File: src/rtl/risc16_mem_loader.sv
// Boot-time program loader for the RiSC16 word memory.
// Takes a byte stream (length word, data words, checksum word, all high byte
// first), writes the data words sequentially from BASE_ADDR and checks a
// trailing additive checksum. busy stays high for the whole load so the core
// can be held in reset until done.
module risc16_mem_loader #(
    parameter int WORD_LENGTH = 16,
    parameter int MEM_SIZE    = 65536,
    parameter int BASE_ADDR   = 0
) (
    input  logic                   clk,
    input  logic                   rst,
    input  logic                   start,
    input  logic [7:0]             in_byte,
    input  logic                   in_valid,
    output logic                   in_ready,
    output logic [WORD_LENGTH-1:0] mem_address,
    output logic [WORD_LENGTH-1:0] mem_data_out,
    output logic                   mem_write_en,
    output logic                   busy,
    output logic                   done,
    output logic                   error,
    output logic [WORD_LENGTH-1:0] words_written
);

    typedef enum logic [3:0] {
        S_IDLE, S_LEN_HI, S_LEN_LO, S_DATA_HI, S_DATA_LO,
        S_WRITE, S_CHK_HI, S_CHK_LO, S_DONE
    } state_t;

    // Largest length that still fits between BASE_ADDR and the top of memory.
    localparam logic [31:0]            LEN_LIMIT = 32'(MEM_SIZE - BASE_ADDR);
    localparam logic [WORD_LENGTH-1:0] BASE      = WORD_LENGTH'(BASE_ADDR);

    state_t                 state, state_nxt;
    logic [WORD_LENGTH-1:0] len;
    logic [WORD_LENGTH-1:0] checksum;
    logic [7:0]             hi_byte;
    logic                   accept;
    logic [31:0]            len_in;
    logic                   last_word;

    assign accept    = in_valid && in_ready;
    // Full length as it completes in LEN_LO, widened so the bound check
    // cannot wrap.
    assign len_in    = {16'd0, len[15:8], in_byte};
    assign last_word = (words_written + 16'd1) == len;

    // State register.
    always_ff @(posedge clk) begin
        if (rst) state <= S_IDLE;
        else     state <= state_nxt;
    end

    // Next-state decode plus the state-derived handshake/status outputs.
    always_comb begin
        state_nxt = state;
        in_ready  = 1'b0;
        busy      = 1'b1;
        done      = 1'b0;
        case (state)
            S_IDLE: begin
                busy = 1'b0;
                if (start) state_nxt = S_LEN_HI;
            end
            S_LEN_HI: begin
                in_ready = 1'b1;
                if (in_valid) state_nxt = S_LEN_LO;
            end
            S_LEN_LO: begin
                in_ready = 1'b1;
                if (in_valid) begin
                    if (len_in > LEN_LIMIT)  state_nxt = S_DONE;
                    else if (len_in == 32'd0) state_nxt = S_CHK_HI;
                    else                      state_nxt = S_DATA_HI;
                end
            end
            S_DATA_HI: begin
                in_ready = 1'b1;
                if (in_valid) state_nxt = S_DATA_LO;
            end
            S_DATA_LO: begin
                in_ready = 1'b1;
                if (in_valid) state_nxt = S_WRITE;
            end
            S_WRITE: state_nxt = last_word ? S_CHK_HI : S_DATA_HI;
            S_CHK_HI: begin
                in_ready = 1'b1;
                if (in_valid) state_nxt = S_CHK_LO;
            end
            S_CHK_LO: begin
                in_ready = 1'b1;
                if (in_valid) state_nxt = S_DONE;
            end
            S_DONE: begin
                busy = 1'b0;
                done = 1'b1;
                if (start) state_nxt = S_LEN_HI;
            end
            default: state_nxt = S_IDLE;
        endcase
    end

    // Datapath: length capture, word assembly, registered memory port,
    // word counter and checksum accumulation.
    always_ff @(posedge clk) begin
        if (rst) begin
            len           <= '0;
            hi_byte       <= '0;
            checksum      <= '0;
            words_written <= '0;
            mem_address   <= '0;
            mem_data_out  <= '0;
            mem_write_en  <= 1'b0;
            error         <= 1'b0;
        end else begin
            mem_write_en <= 1'b0;
            case (state)
                S_IDLE, S_DONE: begin
                    if (start) begin
                        words_written <= '0;
                        checksum      <= '0;
                        error         <= 1'b0;
                    end
                end
                S_LEN_HI: if (accept) len[15:8] <= in_byte;
                S_LEN_LO: begin
                    if (accept) begin
                        len[7:0] <= in_byte;
                        if (len_in > LEN_LIMIT) error <= 1'b1;
                    end
                end
                S_DATA_HI, S_CHK_HI: if (accept) hi_byte <= in_byte;
                // Present the write one cycle ahead so the memory sees stable
                // address/data for the whole WRITE cycle.
                S_DATA_LO: begin
                    if (accept) begin
                        mem_write_en <= 1'b1;
                        mem_address  <= BASE + words_written;
                        mem_data_out <= {hi_byte, in_byte};
                    end
                end
                S_WRITE: begin
                    words_written <= words_written + 16'd1;
                    checksum      <= checksum + mem_data_out;
                end
                S_CHK_LO: if (accept) error <= ({hi_byte, in_byte} != checksum);
                default: ;
            endcase
        end
    end

endmodule

File: config.mk
export PLATFORM = ihp-sg13g2
export DESIGN_NAME = risc16_mem_loader
export DESIGN_NICKNAME = d
export VERILOG_FILES = /design/src/rtl/risc16_mem_loader.sv
export SDC_FILE = /design/constraint.sdc
export NUM_CORES = 1
export LEC_CHECK = 0
export BUFFER_PORTS_ARGS = -buffer_cell sg13g2_buf_2
export CORE_ASPECT_RATIO = 0.8
export CORE_MARGIN = 35
export CORE_UTILIZATION = 65
export DETAILED_ROUTE_END_ITERATION = 8
export GPL_ROUTABILITY_DRIVEN = 0
export PLACE_DENSITY_LB_ADDON = 0.3
export SYNTH_ARGS = -nofsm -noshare
export SYNTH_HDL_FRONTEND = slang
export SYNTH_SLANG_ARGS = --single-unit
File: constraint.sdc
create_clock -name clk -period 3.25 [get_ports clk]
set_input_delay 0.325 -clock clk [delete_from_list [all_inputs] [get_ports clk]]
set_output_delay 0.325 -clock clk [all_outputs]
set_load 0.05 [all_outputs]
-- Word-level counts from Yosys, hierarchy flattened
Index checks and enable logic that the tools add are counted.
- $add $sub $neg: 2
- magnitude comparators: 1
- equality and inequality tests: 20
- muxes and demuxes: 23
- bitwise operators: 1
- reductions and logical operators: 16
- operators by type and width (cell ; count):
    $pmux 16 s2 ; 2
    $logic_not 32->1 ; 1
    $mux 4 ; 8
    $pmux 4 s8 ; 1
    $ne 2x2->1 const B ; 9
    $gt 16x17->1 const B ; 1
    $add 16x1->16 const B ; 1
    $add 16x16->16 ; 1
    $eq 16x16->1 ; 1
    $eq 4x3->1 const B ; 4
    $mux 16 ; 1
    $ne 16x16->1 ; 1
    $reduce_and 2->1 ; 5
    $eq 4x2->1 const B ; 2
    $mux 1 ; 8
    $reduce_and 7->1 ; 1
    $mux 3 ; 2
    $reduce_or 2->1 ; 3
    $reduce_or 6->1 ; 1
    $reduce_and 5->1 ; 1
    $eq 4x1->1 const B ; 1
    $eq 4x4->1 const B ; 1
    $logic_not 4->1 ; 1
    $pmux 1 s3 ; 1
    other kinds (5) ; 5
- register bits after elaboration: 94
- input bits: 12
- output and inout port bits: 53
- logic and storage cells: 73

-- Logic depth before layout (Yosys ltp)
Gate-level depths: netlist of the first run.
- depth in word-level cells: 6
- depth in mapped cells: 10
- depth with buffers taken out: 8

-- Worst setup path before layout of the first run
No wires, ideal clock.
- path type: flip-flop to flip-flop
- start point: register words_written[1]
- end point: register state[0]
- setup time: 0.119 ns
- arrival: 1.575 ns
- data required time: 3.131 ns
- setup slack: 1.556 ns
- stages on the path, launching flop included: 11
- buffers on the path: 2
- period minus slack after synthesis: 1.694 ns
- cells stage by stage: dfrbpq_1 buf_16 nand3_1 buf_4 nor4_2 xnor2_1 nor4_1 nand4_1 nor4_2 o21ai_1 nor2b_1
- longest elaborated chain between the ends: 4
- ends and longest elaborated chain (element ; RTL line ; text):
    start, declared ; 23 ; output logic [WORD_LENGTH-1:0] words_written
    start signal, assigned ; 144 ; words_written <= words_written + 16'd1;
    $add 16x1->16 ; 47 ; assign last_word = (words_written + 16'd1) == len;
    $eq 16x16->1 ; 47 ;
    $mux 3 ; 86 ; S_WRITE: state_nxt = last_word ? S_CHK_HI : S_DATA_HI;
    $pmux 4 s8 ; 61 ; case (state)
    end signal, assigned ; 52 ; else state <= state_nxt;
    end, declared ; 35 ; state_t state, state_nxt;
No other way between the ends.
A chain may end at the register's enable or synchronous reset.

-- Worst setup path in the final report of the first run
- start point: register words_written[2]
- end point: register state[2]
The elaborated chain is that of the path after synthesis.

==> results of run 1 <==
## cells by family (layout without fill, tap and decap cells)
| family | after synthesis | after routing |
|---|---|---|
| and+or+nand+nor | 349 | 349 |
| AOI/OAI and AO/OA | 183 | 183 |
| buffers and inverters | 107 | 170 |
| DFF | 94 | 94 |
| xor gates and xnor gates | 37 | 37 |
| muxes | 3 | 3 |
| other | 1 | 94 |
## synth_stat cells (all sizes together)
library cell,number,area (um^2)
inv,25,136
nor4,22,272
nand4,22,240
buf,82,824
xnor2,16,232
or2,10,90.7
and4,4,58.1
tiehi,1,7.26
mux2,3,54.4
a221oi,9,131
xor2,21,305
dfrbpq,94,4600
or3,2,25.4
a21o,10,127
a22oi,14,152
nand2,129,940
nor3,15,151
o21ai,47,426
and2,8,72.6
a21oi,103,945
nand3b,9,114
nor2,53,392
or4,8,116
nand3,25,227
nor2b,11,99.8
and3,8,102
nand2b,23,209
## area by class of cell
class                           count  area, um^2
Tie cell                           94         682
Fill cell                         692        3800
Timing Repair Buffer              126        1030
Clock buffer                       17         749
Sequential cell                    94        4600
Inverter                           25         136
Clock inverter                      2        10.9
Multi-Input combinational cell    572        5480
## metrics by stage
stage / instance area (um^2) / worst slack (ns) / instances / utilization, % / total power [W]
finish: 12700 / 1.31 / 930 / 77.0 / 0.00343
global route: 12700 / 1.16 / 930 / 77.0 / 0.00354
CTS: 12700 / 1.35 / 930 / 77.0 / 0.00342
detailed placement: 11900 / 1.40 / 911 / 72.4 / 0.00232
global placement: 11900 / 1.50 / 911 / 72.4 / 0.00230
floorplan: 11700 / 1.56 / 867 / - / 0.00216
## power groups by stage
stage          Combinational [W]  Clock [W]  Sequential [W]
6_report                0.000640    0.00109         0.00170
3_3_place_gp            0.000593          0         0.00171
5_1_grt                 0.000695    0.00114         0.00170
3_5_place_dp            0.000615          0         0.00171
4_1_cts                 0.000627    0.00110         0.00170
2_1_floorplan           0.000456          0         0.00170
## worst min-delay path by stage
stage / from / endpoint / slack (ns)
after floorplan: len[0] / len[0] / 0.29
after global placement: mem_address[0] / mem_address[0] / 0.28
after detailed placement: mem_address[6] / mem_address[6] / 0.29
after CTS: rst / mem_data_out[12] / 0.17
after global routing: rst / mem_data_out[12] / 0.15
final: rst / mem_data_out[12] / 0.18
## sequential cells by signal, indices dropped and copies added, names as in the netlist
register / count
checksum: 16
len: 16
mem_address: 16
mem_data_out: 16
words_written: 16
hi_byte: 8
state: 4
error: 1
mem_write_en: 1
## worst register-to-register path: cells and delay by family (launching register included)
kind	cells	stage delay [ns]
flip-flops	1	0.26
AND/OR/NAND/NOR	6	1.34
AO/OA/AOI/OAI	2	0.21
## routing by layer
metal / GRT usage, % / wire length [um] / vias up
Metal5: 0 / 18 / -
Metal4: 0.0110 / 1730 / 4
Metal3: 12.6 / 10900 / 346
Metal2: 21.6 / 12800 / 2722
Metal1: - / - / 2938
==> metrics.cfg, run 1 <==
[outcome]
outcome = finished, violations left
violations = fanout limit

[critical_path]
cp_num_cells = 8
timing.rr.end = state[2]
path_buf_inv = 0
path_max_fanout = 7
path_cells = and3_1 -> nand4_1 -> nor4_2 -> o21ai_1 -> nor2b_1 -> nor4_2 -> a21oi_2 -> nor2_2
cp-startpoint = words_written[2]
cpMostUsedCell = nor4_2
r2r_slack_ns = 1.31
endpoint = state[2]
crit_slowest_cell = nor4_2
crit_arrival_ns = 2.11
crit_path_start_kind = register
r2r_cells = 8
crit_family = simple AND/OR/NAND/NOR gates
cpPeakStageDelay_ns = 0.38
cp.required_ns = 3.42
cp-end-kind = register
r2r_start = words_written[2]
criticalPathCategory = register to register

[cells_and_area]
drive_above_1_share_pct = 9.78
fin_nets = 942
n_antenna_cell = 0
area_growth_pct = 14.9
layout_commonest_cell = nand2_1
mostFrequentLayoutCells = nand2_1, a21oi_1, dfrbpq_1, tiehi, buf_2

[die]
ios = 65
core_area_um2 = 16500
die_area_um2 = 40300
placementRows = 30
initial_core_util_pct = 67.0
die_y_um = 187
die_w_um = 216
num_tap_cells = 0

[sta]
fmax_mhz = 516
tightest_slew_ns = 0.633
grt_setup_unrepaired = false
skew_ns = 0.0153
setup_viol = 0
setup_tns_ns = 0
drv_fanout = 1
finalHoldViolCount = 0
max-slew-margin-rel_pct = 74.7
min_period_ns = 1.94
hold_ws_ns = 0.180
fin_crit_sh_pct = 59.6
drv_slew = 0

[route]
drc_errors = 0
ant_nets = 0
wl_um = 25400
dr.pass1.iters = 5
vias = 6010
detail_route.iter0.violations = 489
wl_per_cell_um = 27.3
vias_per_cell = 6.46

[synthesis]
synth_comb_area_leader = simple AND/OR/NAND/NOR gates
synth-simple-area-share_pct = 28.1
yosysSeqAreaShare_pct = 41.7
muxShareOfSynthArea_pct = 0.492
yosysUniqueCellTypes = 36
syn_inst = 774
yosys.area_share.xor_xnor_pct = 4.86
syn_area_um2 = 11100
ys_ff_latch = 94
synth_compound_gate_area_share_pct = 16.1
ys_warn_count = 1
avgSynthCellArea_um2 = 14.3

[clock_network]
cts_hold_buf = 0
cts_max_level = 4
cts_tree = built
postCtsSetupBuffers = 0
clockBufferDepth = 2
cts_num_sinks = 94
numCtsBuffers = 17
cts_root_buf = buf_8
clk_pin_slew_worst_paths_ns = 0.03
clk_latency_ns = 0.30
cts_resized = 0

[power]
power_switching_w = 0.000852
p_int_w = 0.00258
clock_power_share_pct = 31.8
swShare_pct = 24.8
peakVddDrop_v = 0.00450
power.density_nw_per_um2 = 270
p_comb_share_pct = 18.7
power.leakage_nw = 310
seqPwrFrac_pct = 49.6

[global_route]
grt_max_degree = 17
grt_overflow_total = 0
grt_first_pass_wirelength_um = 38800
antenna_found_initial = 0
grt_pass1_vias = 5513
grt.total_usage_pct = 8.31

[worst_hold_path]
hold_path.class = primary input to register
min_path_cells = 2

[placement]
io_buffers = 64
dpl.hpwl_um = 19100

[job]
maxCapViolCount = 0

No activity file was read; power rests on OpenSTA's default activity.
==> run 2, diff against run 1 <==
--- a/config.mk
+++ b/config.mk
@@ -8,7 +8,7 @@
 export BUFFER_PORTS_ARGS = -buffer_cell sg13g2_buf_2
 export CORE_ASPECT_RATIO = 0.8
 export CORE_MARGIN = 35
-export CORE_UTILIZATION = 65
+export CORE_UTILIZATION = 60
 export DETAILED_ROUTE_END_ITERATION = 8
 export GPL_ROUTABILITY_DRIVEN = 0
 export PLACE_DENSITY_LB_ADDON = 0.3
==> constraint.sdc (replaced) <==
create_clock -name clk -period 1.9 [get_ports clk]
set_input_delay 0.19 -clock clk [delete_from_list [all_inputs] [get_ports clk]]
set_output_delay 0.19 -clock clk [all_outputs]
set_load 0.05 [all_outputs]
==> run 2 against run 1 <==
Compared with the run above:
- the flow still finishes with violations (fanout limit)
- clock skew is 0.011 ns lower
- first-iteration DRC count is 20% lower
- via count about the same
- worst hold slack got worse by 0.041 ns
- total power increased by 72%
- register-to-register slack got worse by 1.2 ns
- largest cell class unchanged
==> metrics.cfg, run 2 (synthesized netlist as in run 1, its figures left out) <==
[job]
maxCapViolCount = 0  ; unchanged

[outcome]
violations = fanout limit
outcome = finished, violations left

[critical_path]
crit_path_start_kind = register
cp.required_ns = 2.05  ; -1.37 ns
r2r_start = state[2]
cpPeakStageDelay_ns = 0.28  ; -0.10 ns
r2r_cells = 7  ; -1
cp-end-kind = register
crit_arrival_ns = 1.90  ; -0.21 ns
path_max_fanout = 8  ; +1
timing.rr.end = checksum[15]
path_cells = inv_1 -> nor2_1 -> and2_1 -> a21oi_1 -> buf_1 -> nand3_1 -> nand4_1
r2r_slack_ns = 0.15  ; -1.16 ns
criticalPathCategory = register to register
crit_slowest_cell = dfrbpq_1

[power]
power.leakage_nw = 379  ; +22%
peakVddDrop_v = 0.00617  ; +37%
p_total_w = 0.00590  ; +72%
power.density_nw_per_um2 = 462  ; +71%

[route]
vias = 6014  ; +0.067%
detail_route.iter0.violations = 392  ; -20%
drc_errors = 0  ; unchanged
wl_per_cell_um = 27.2  ; -0.43%
vias_per_cell = 6.40  ; -0.89%
wl_um = 25500  ; +0.54%
dr.pass1.iters = 5  ; unchanged
ant_nets = 0  ; unchanged

[global_route]
grt_first_pass_wirelength_um = 39800  ; +2.7%
grt_overflow_total = 0  ; unchanged
antenna_found_initial = 0  ; unchanged
grt_max_degree = 17  ; unchanged
grt.total_usage_pct = 8.06  ; -0.25 points
grt_pass1_vias = 5907  ; +7.1%

[sta]
drv_fanout = 1  ; unchanged
setup_viol = 0  ; unchanged
grt_setup_unrepaired = false
setup_tns_ns = 0  ; unchanged
min_period_ns = 1.75  ; -0.186 ns
drv_slew = 0  ; unchanged
tightest_slew_ns = 0.436  ; -0.197 ns
fmax_mhz = 571  ; +11%
skew_ns = 0.00453  ; -0.0108 ns
finalHoldViolCount = 0  ; unchanged
max-slew-margin-rel_pct = 82.6  ; +7.9 points
fin_crit_sh_pct = 92.2  ; +33 points

[cells_and_area]
area_growth_pct = 15.5
final_cell_area_um2 = 12800  ; +0.53%
drive_above_1_share_pct = 9.80  ; +0.013 points
mostFrequentLayoutCells = nand2_1, a21oi_1, dfrbpq_1, tiehi, buf_1
register_area_um2 = 4600  ; unchanged
finish.utilization_pct = 71.8  ; -5.2 points
layout_commonest_cell = nand2_1
multi_input_area_um2 = 5480  ; unchanged
fin_nets = 951  ; +0.96%
num-fill-cells = 859  ; +24%
n_antenna_cell = 0  ; unchanged

[die]
initial_core_util_pct = 62.2  ; -4.8 points
die_w_um = 222  ; +2.8%
placementRows = 31  ; +3.3%
die_area_um2 = 42400  ; +5.4%
ios = 65  ; unchanged
num_tap_cells = 0  ; unchanged
core_area_um2 = 17800  ; +7.8%
die_y_um = 191  ; +2.6%

[clock_network]
numCtsBuffers = 17  ; unchanged
cts_hold_buf = 0  ; unchanged
clk_pin_slew_worst_paths_ns = 0.03  ; about the same
cts_resized = 0  ; unchanged
cts_max_level = 4  ; unchanged
postCtsSetupBuffers = 0  ; unchanged
cts_root_buf = buf_8
cts_tree = built
clk_latency_ns = 0.30  ; about the same
cts_num_sinks = 94  ; unchanged
clockBufferDepth = 2  ; unchanged

[worst_hold_path]
min_from = in_byte[3]
min_path_cells = 3  ; +1
hold_end = mem_data_out[3]
hold_path.class = primary input to register

[placement]
dpl.hpwl_um = 19600  ; +2.6%
io_buffers = 64  ; unchanged
dpl_cell_area_um2 = 12000  ; +0.56%

==> run 2: changes by cell type in the layout (fill, tap and decap cells not counted), sizes merged <==
cell | before | now
buf | 143 | 152
==> run 2: report_power, final <==
part           switching [W]  internal (W)  total (W)
logic               0.000774      0.000334    0.00111
clock network       0.000618       0.00126    0.00188
registers          0.0000868       0.00282    0.00291
==> run 2: stage by stage <==
step / setup slack, ns / instances / hold slack [ns]
5_1_grt: 0.0177 / 939 / 0.130
2_1_floorplan: 0.206 / 867 / 0.286
3_5_place_dp: 0.202 / 920 / 0.290
3_3_place_gp: 0.288 / 920 / 0.287
6_report: 0.149 / 939 / 0.138
4_1_cts: 0.175 / 939 / 0.121
==> run 2: worst max-delay path by stage <==
| stage | endpoint | cells past startpoint | startpoint |
|---|---|---|---|
| after detailed placement | state[2] | 8 | words_written[2] |
| after global placement | state[0] | 8 | words_written[2] |
| after floorplan | state[0] | 10 | words_written[1] |
| after CTS | state[2] | 8 | words_written[2] |
| after global routing | state[2] | 8 | words_written[2] |
| final | checksum[15] | 7 | state[2] |
==> run 2: layout make-up <==
cell class	instances	share of cell area (%)
inverters	25	1.07
tie cells	94	5.35
clock inverters	2	0.0853
flip-flops and latches	94	36.1
repair buffers	135	8.60
multi-input cells	572	42.9
clock buffers	17	5.87
==> run 2: per-layer routing <==
metal	global-route usage [%]	vias to the layer above	wire, um
Metal5	0	-	8
Metal1	-	2962	-
Metal3	13.0	334	11300
Metal4	0.439	2	1820
Metal2	19.5	2716	12400
==> run 2: critical path, delay by kind of cell, from the launching register on <==
kind / cells / cell delay [ns]
AND/OR/NAND/NOR: 4 / 0.68
AO/OA/AOI/OAI: 1 / 0.21
buffers and inverters: 2 / 0.43
flip-flops: 1 / 0.28
==> run 3, diff against run 2 <==
--- a/config.mk
+++ b/config.mk
@@ -11,6 +11,7 @@
 export CORE_UTILIZATION = 60
 export DETAILED_ROUTE_END_ITERATION = 8
 export GPL_ROUTABILITY_DRIVEN = 0
+export MAX_ROUTING_LAYER = Metal4
 export PLACE_DENSITY_LB_ADDON = 0.3
 export SYNTH_ARGS = -nofsm -noshare
 export SYNTH_HDL_FRONTEND = slang
==> run 3 against run 2 <==
Compared with the run above:
- the run still ends with fanout limit unresolved
- critical path depth up 1
- flip-flop and latch count unchanged
- cell count unchanged
- via count barely moved
- non-clock buffer count is the same
==> metrics.cfg, run 3 (synthesized netlist as in run 1, its figures left out) <==
[cells_and_area]
multi_input_area_um2 = 5480  ; unchanged
layout_commonest_cell = nand2_1
area_growth_pct = 15.5  ; unchanged
mostFrequentLayoutCells = nand2_1, a21oi_1, dfrbpq_1, tiehi, buf_1
fin_nets = 951  ; unchanged
n_antenna_cell = 0  ; unchanged
num-fill-cells = 859  ; unchanged
drive_above_1_share_pct = 9.80  ; unchanged
register_area_um2 = 4600  ; unchanged

[route]
vias_per_cell = 6.40  ; about the same
vias = 6008  ; -0.10%
wl_per_cell_um = 27.1  ; -0.23%
wl_um = 25500  ; -0.23%
ant_nets = 0  ; unchanged
dr.pass1.iters = 5  ; unchanged
detail_route.iter0.violations = 350  ; -11%
drc_errors = 0  ; unchanged

[critical_path]
cp.required_ns = 2.08  ; +0.03 ns
r2r_cells = 8  ; +1
r2r_slack_ns = 0.14  ; about the same
crit_path_start_kind = register
criticalPathCategory = register to register
cp-end-kind = register
timing.rr.end = state[0]
path_max_fanout = 7  ; -1
r2r_start = words_written[2]
cp-startpoint = words_written[2]
crit_arrival_ns = 1.94  ; +0.04 ns

[clock_network]
cts_resized = 0  ; unchanged
clk_pin_slew_worst_paths_ns = 0.03  ; about the same
cts_max_level = 4  ; unchanged
numCtsBuffers = 17  ; unchanged
clockBufferDepth = 2  ; unchanged
cts_num_sinks = 94  ; unchanged
cts_root_buf = buf_8
clk_latency_ns = 0.30  ; about the same
cts_tree = built
postCtsSetupBuffers = 0  ; unchanged
cts_hold_buf = 0  ; unchanged

[sta]
setup_tns_ns = 0  ; unchanged
grt_setup_unrepaired = false
skew_ns = 0.00610  ; +0.00157 ns
max-slew-margin-rel_pct = 82.2  ; -0.42 points
tightest_slew_ns = 0.447  ; +0.0105 ns
fin_crit_sh_pct = 92.8  ; +0.64 points
drv_slew = 0  ; unchanged
drv_fanout = 1  ; unchanged
fmax_mhz = 567  ; -0.69%
min_period_ns = 1.76  ; +0.0122 ns
setup_viol = 0  ; unchanged
finalHoldViolCount = 0  ; unchanged
setup_ws_ns = 0.137  ; -0.0122 ns

[power]
swShare_pct = 24.9  ; -0.14 points
p_int_w = 0.00442  ; about the same
p_comb_share_pct = 18.7  ; about the same
power.density_nw_per_um2 = 461  ; -0.18%
seqPwrFrac_pct = 49.4  ; about the same
clock_power_share_pct = 31.9  ; about the same
peakVddDrop_v = 0.00617  ; about the same
power_switching_w = 0.00147  ; -0.72%
power.leakage_nw = 379  ; unchanged

[worst_hold_path]
min_from = in_byte[2]
min_path_cells = 3  ; unchanged
hold_path.class = primary input to register
hold_end = hi_byte[2]

[global_route]
grt_overflow_total = 0  ; unchanged
grt.total_usage_pct = 11.1  ; +3.1 points
grt_first_pass_wirelength_um = 39900  ; +0.16%
grt_max_degree = 17  ; unchanged
antenna_found_initial = 0  ; unchanged
grt_pass1_vias = 5943  ; +0.61%

[outcome]
violations = fanout limit
outcome = finished, violations left

[die]
ios = 65  ; unchanged
placementRows = 31  ; unchanged
num_tap_cells = 0  ; unchanged
initial_core_util_pct = 62.2  ; unchanged
core_area_um2 = 17800  ; unchanged
die_area_um2 = 42400  ; unchanged
die_w_um = 222  ; unchanged
die_y_um = 191  ; unchanged

[job]
maxCapViolCount = 0  ; unchanged

[placement]
io_buffers = 64  ; unchanged
dpl.hpwl_um = 19600  ; unchanged
place_ws_ns = 0.202  ; unchanged

[run 3: cell counts in the layout (fill, tap and decap cells not counted)]
Identical to the previous run, type by type.
[run 3: worst max-delay path by stage]
stage | depth (start not counted) | end | slack [ns]
2_1_floorplan | 10 | state[0] | 0.21
3_3_place_gp | 8 | state[0] | 0.29
3_5_place_dp | 8 | state[2] | 0.20
4_1_cts | 8 | state[2] | 0.17
5_1_grt | 8 | state[2] | 0.02
6_report | 8 | state[0] | 0.14
[run 3: layer usage]
| metal | vias up | routed length [um] | share of wire (%) | GRT usage [%] |
|---|---|---|---|---|
| Metal1 | 2959 | - | - | - |
| Metal2 | 2711 | 12200 | 48 | 19.5 |
| Metal3 | 338 | 11300 | 44 | 12.9 |
| Metal4 | 0 | 1970 | 7.7 | 0.541 |
| Metal5 | - | 0 | 0 | - |
[run 3: power groups by stage]
| stage | Combinational, W | Sequential [W] | Clock (W) |
|---|---|---|---|
| final | 0.00110 | 0.00291 | 0.00188 |
| after global routing | 0.00120 | 0.00291 | 0.00198 |
| after CTS | 0.00109 | 0.00290 | 0.00190 |
| after detailed placement | 0.00107 | 0.00293 | 0 |
| after global placement | 0.00103 | 0.00292 | 0 |
| after floorplan | 0.000780 | 0.00292 | 0 |
[run 3: layout make-up]
class | instances | share of cell area (%)
inverter | 25 | 1.07
clock inverter | 2 | 0.0853
timing repair buffer | 135 | 8.60
multi-input combinational | 572 | 42.9
tie | 94 | 5.35
sequential | 94 | 36.1
clock buffer | 17 | 5.87
[run 3: per-stage QoR]
stage,std cells,hold slack (ns),util (%),power (W),cell area [um^2]
2_1_floorplan,867,0.286,-,0.00370,11700
3_3_place_gp,920,0.287,67.5,0.00395,12000
3_5_place_dp,920,0.290,67.5,0.00400,12000
4_1_cts,939,0.121,71.8,0.00589,12800
5_1_grt,939,0.129,71.8,0.00610,12800
6_report,939,0.140,71.8,0.00589,12800
[run 3: critical path, stage by stage, from the launching register on]
cell      delay (ns)
dfrbpq_1        0.26
and3_1          0.21
nand4_1         0.27
nor4_2          0.34
o21ai_1         0.11
nor2b_1         0.10
nor4_2          0.18
o21ai_1         0.09
nor2b_1         0.08
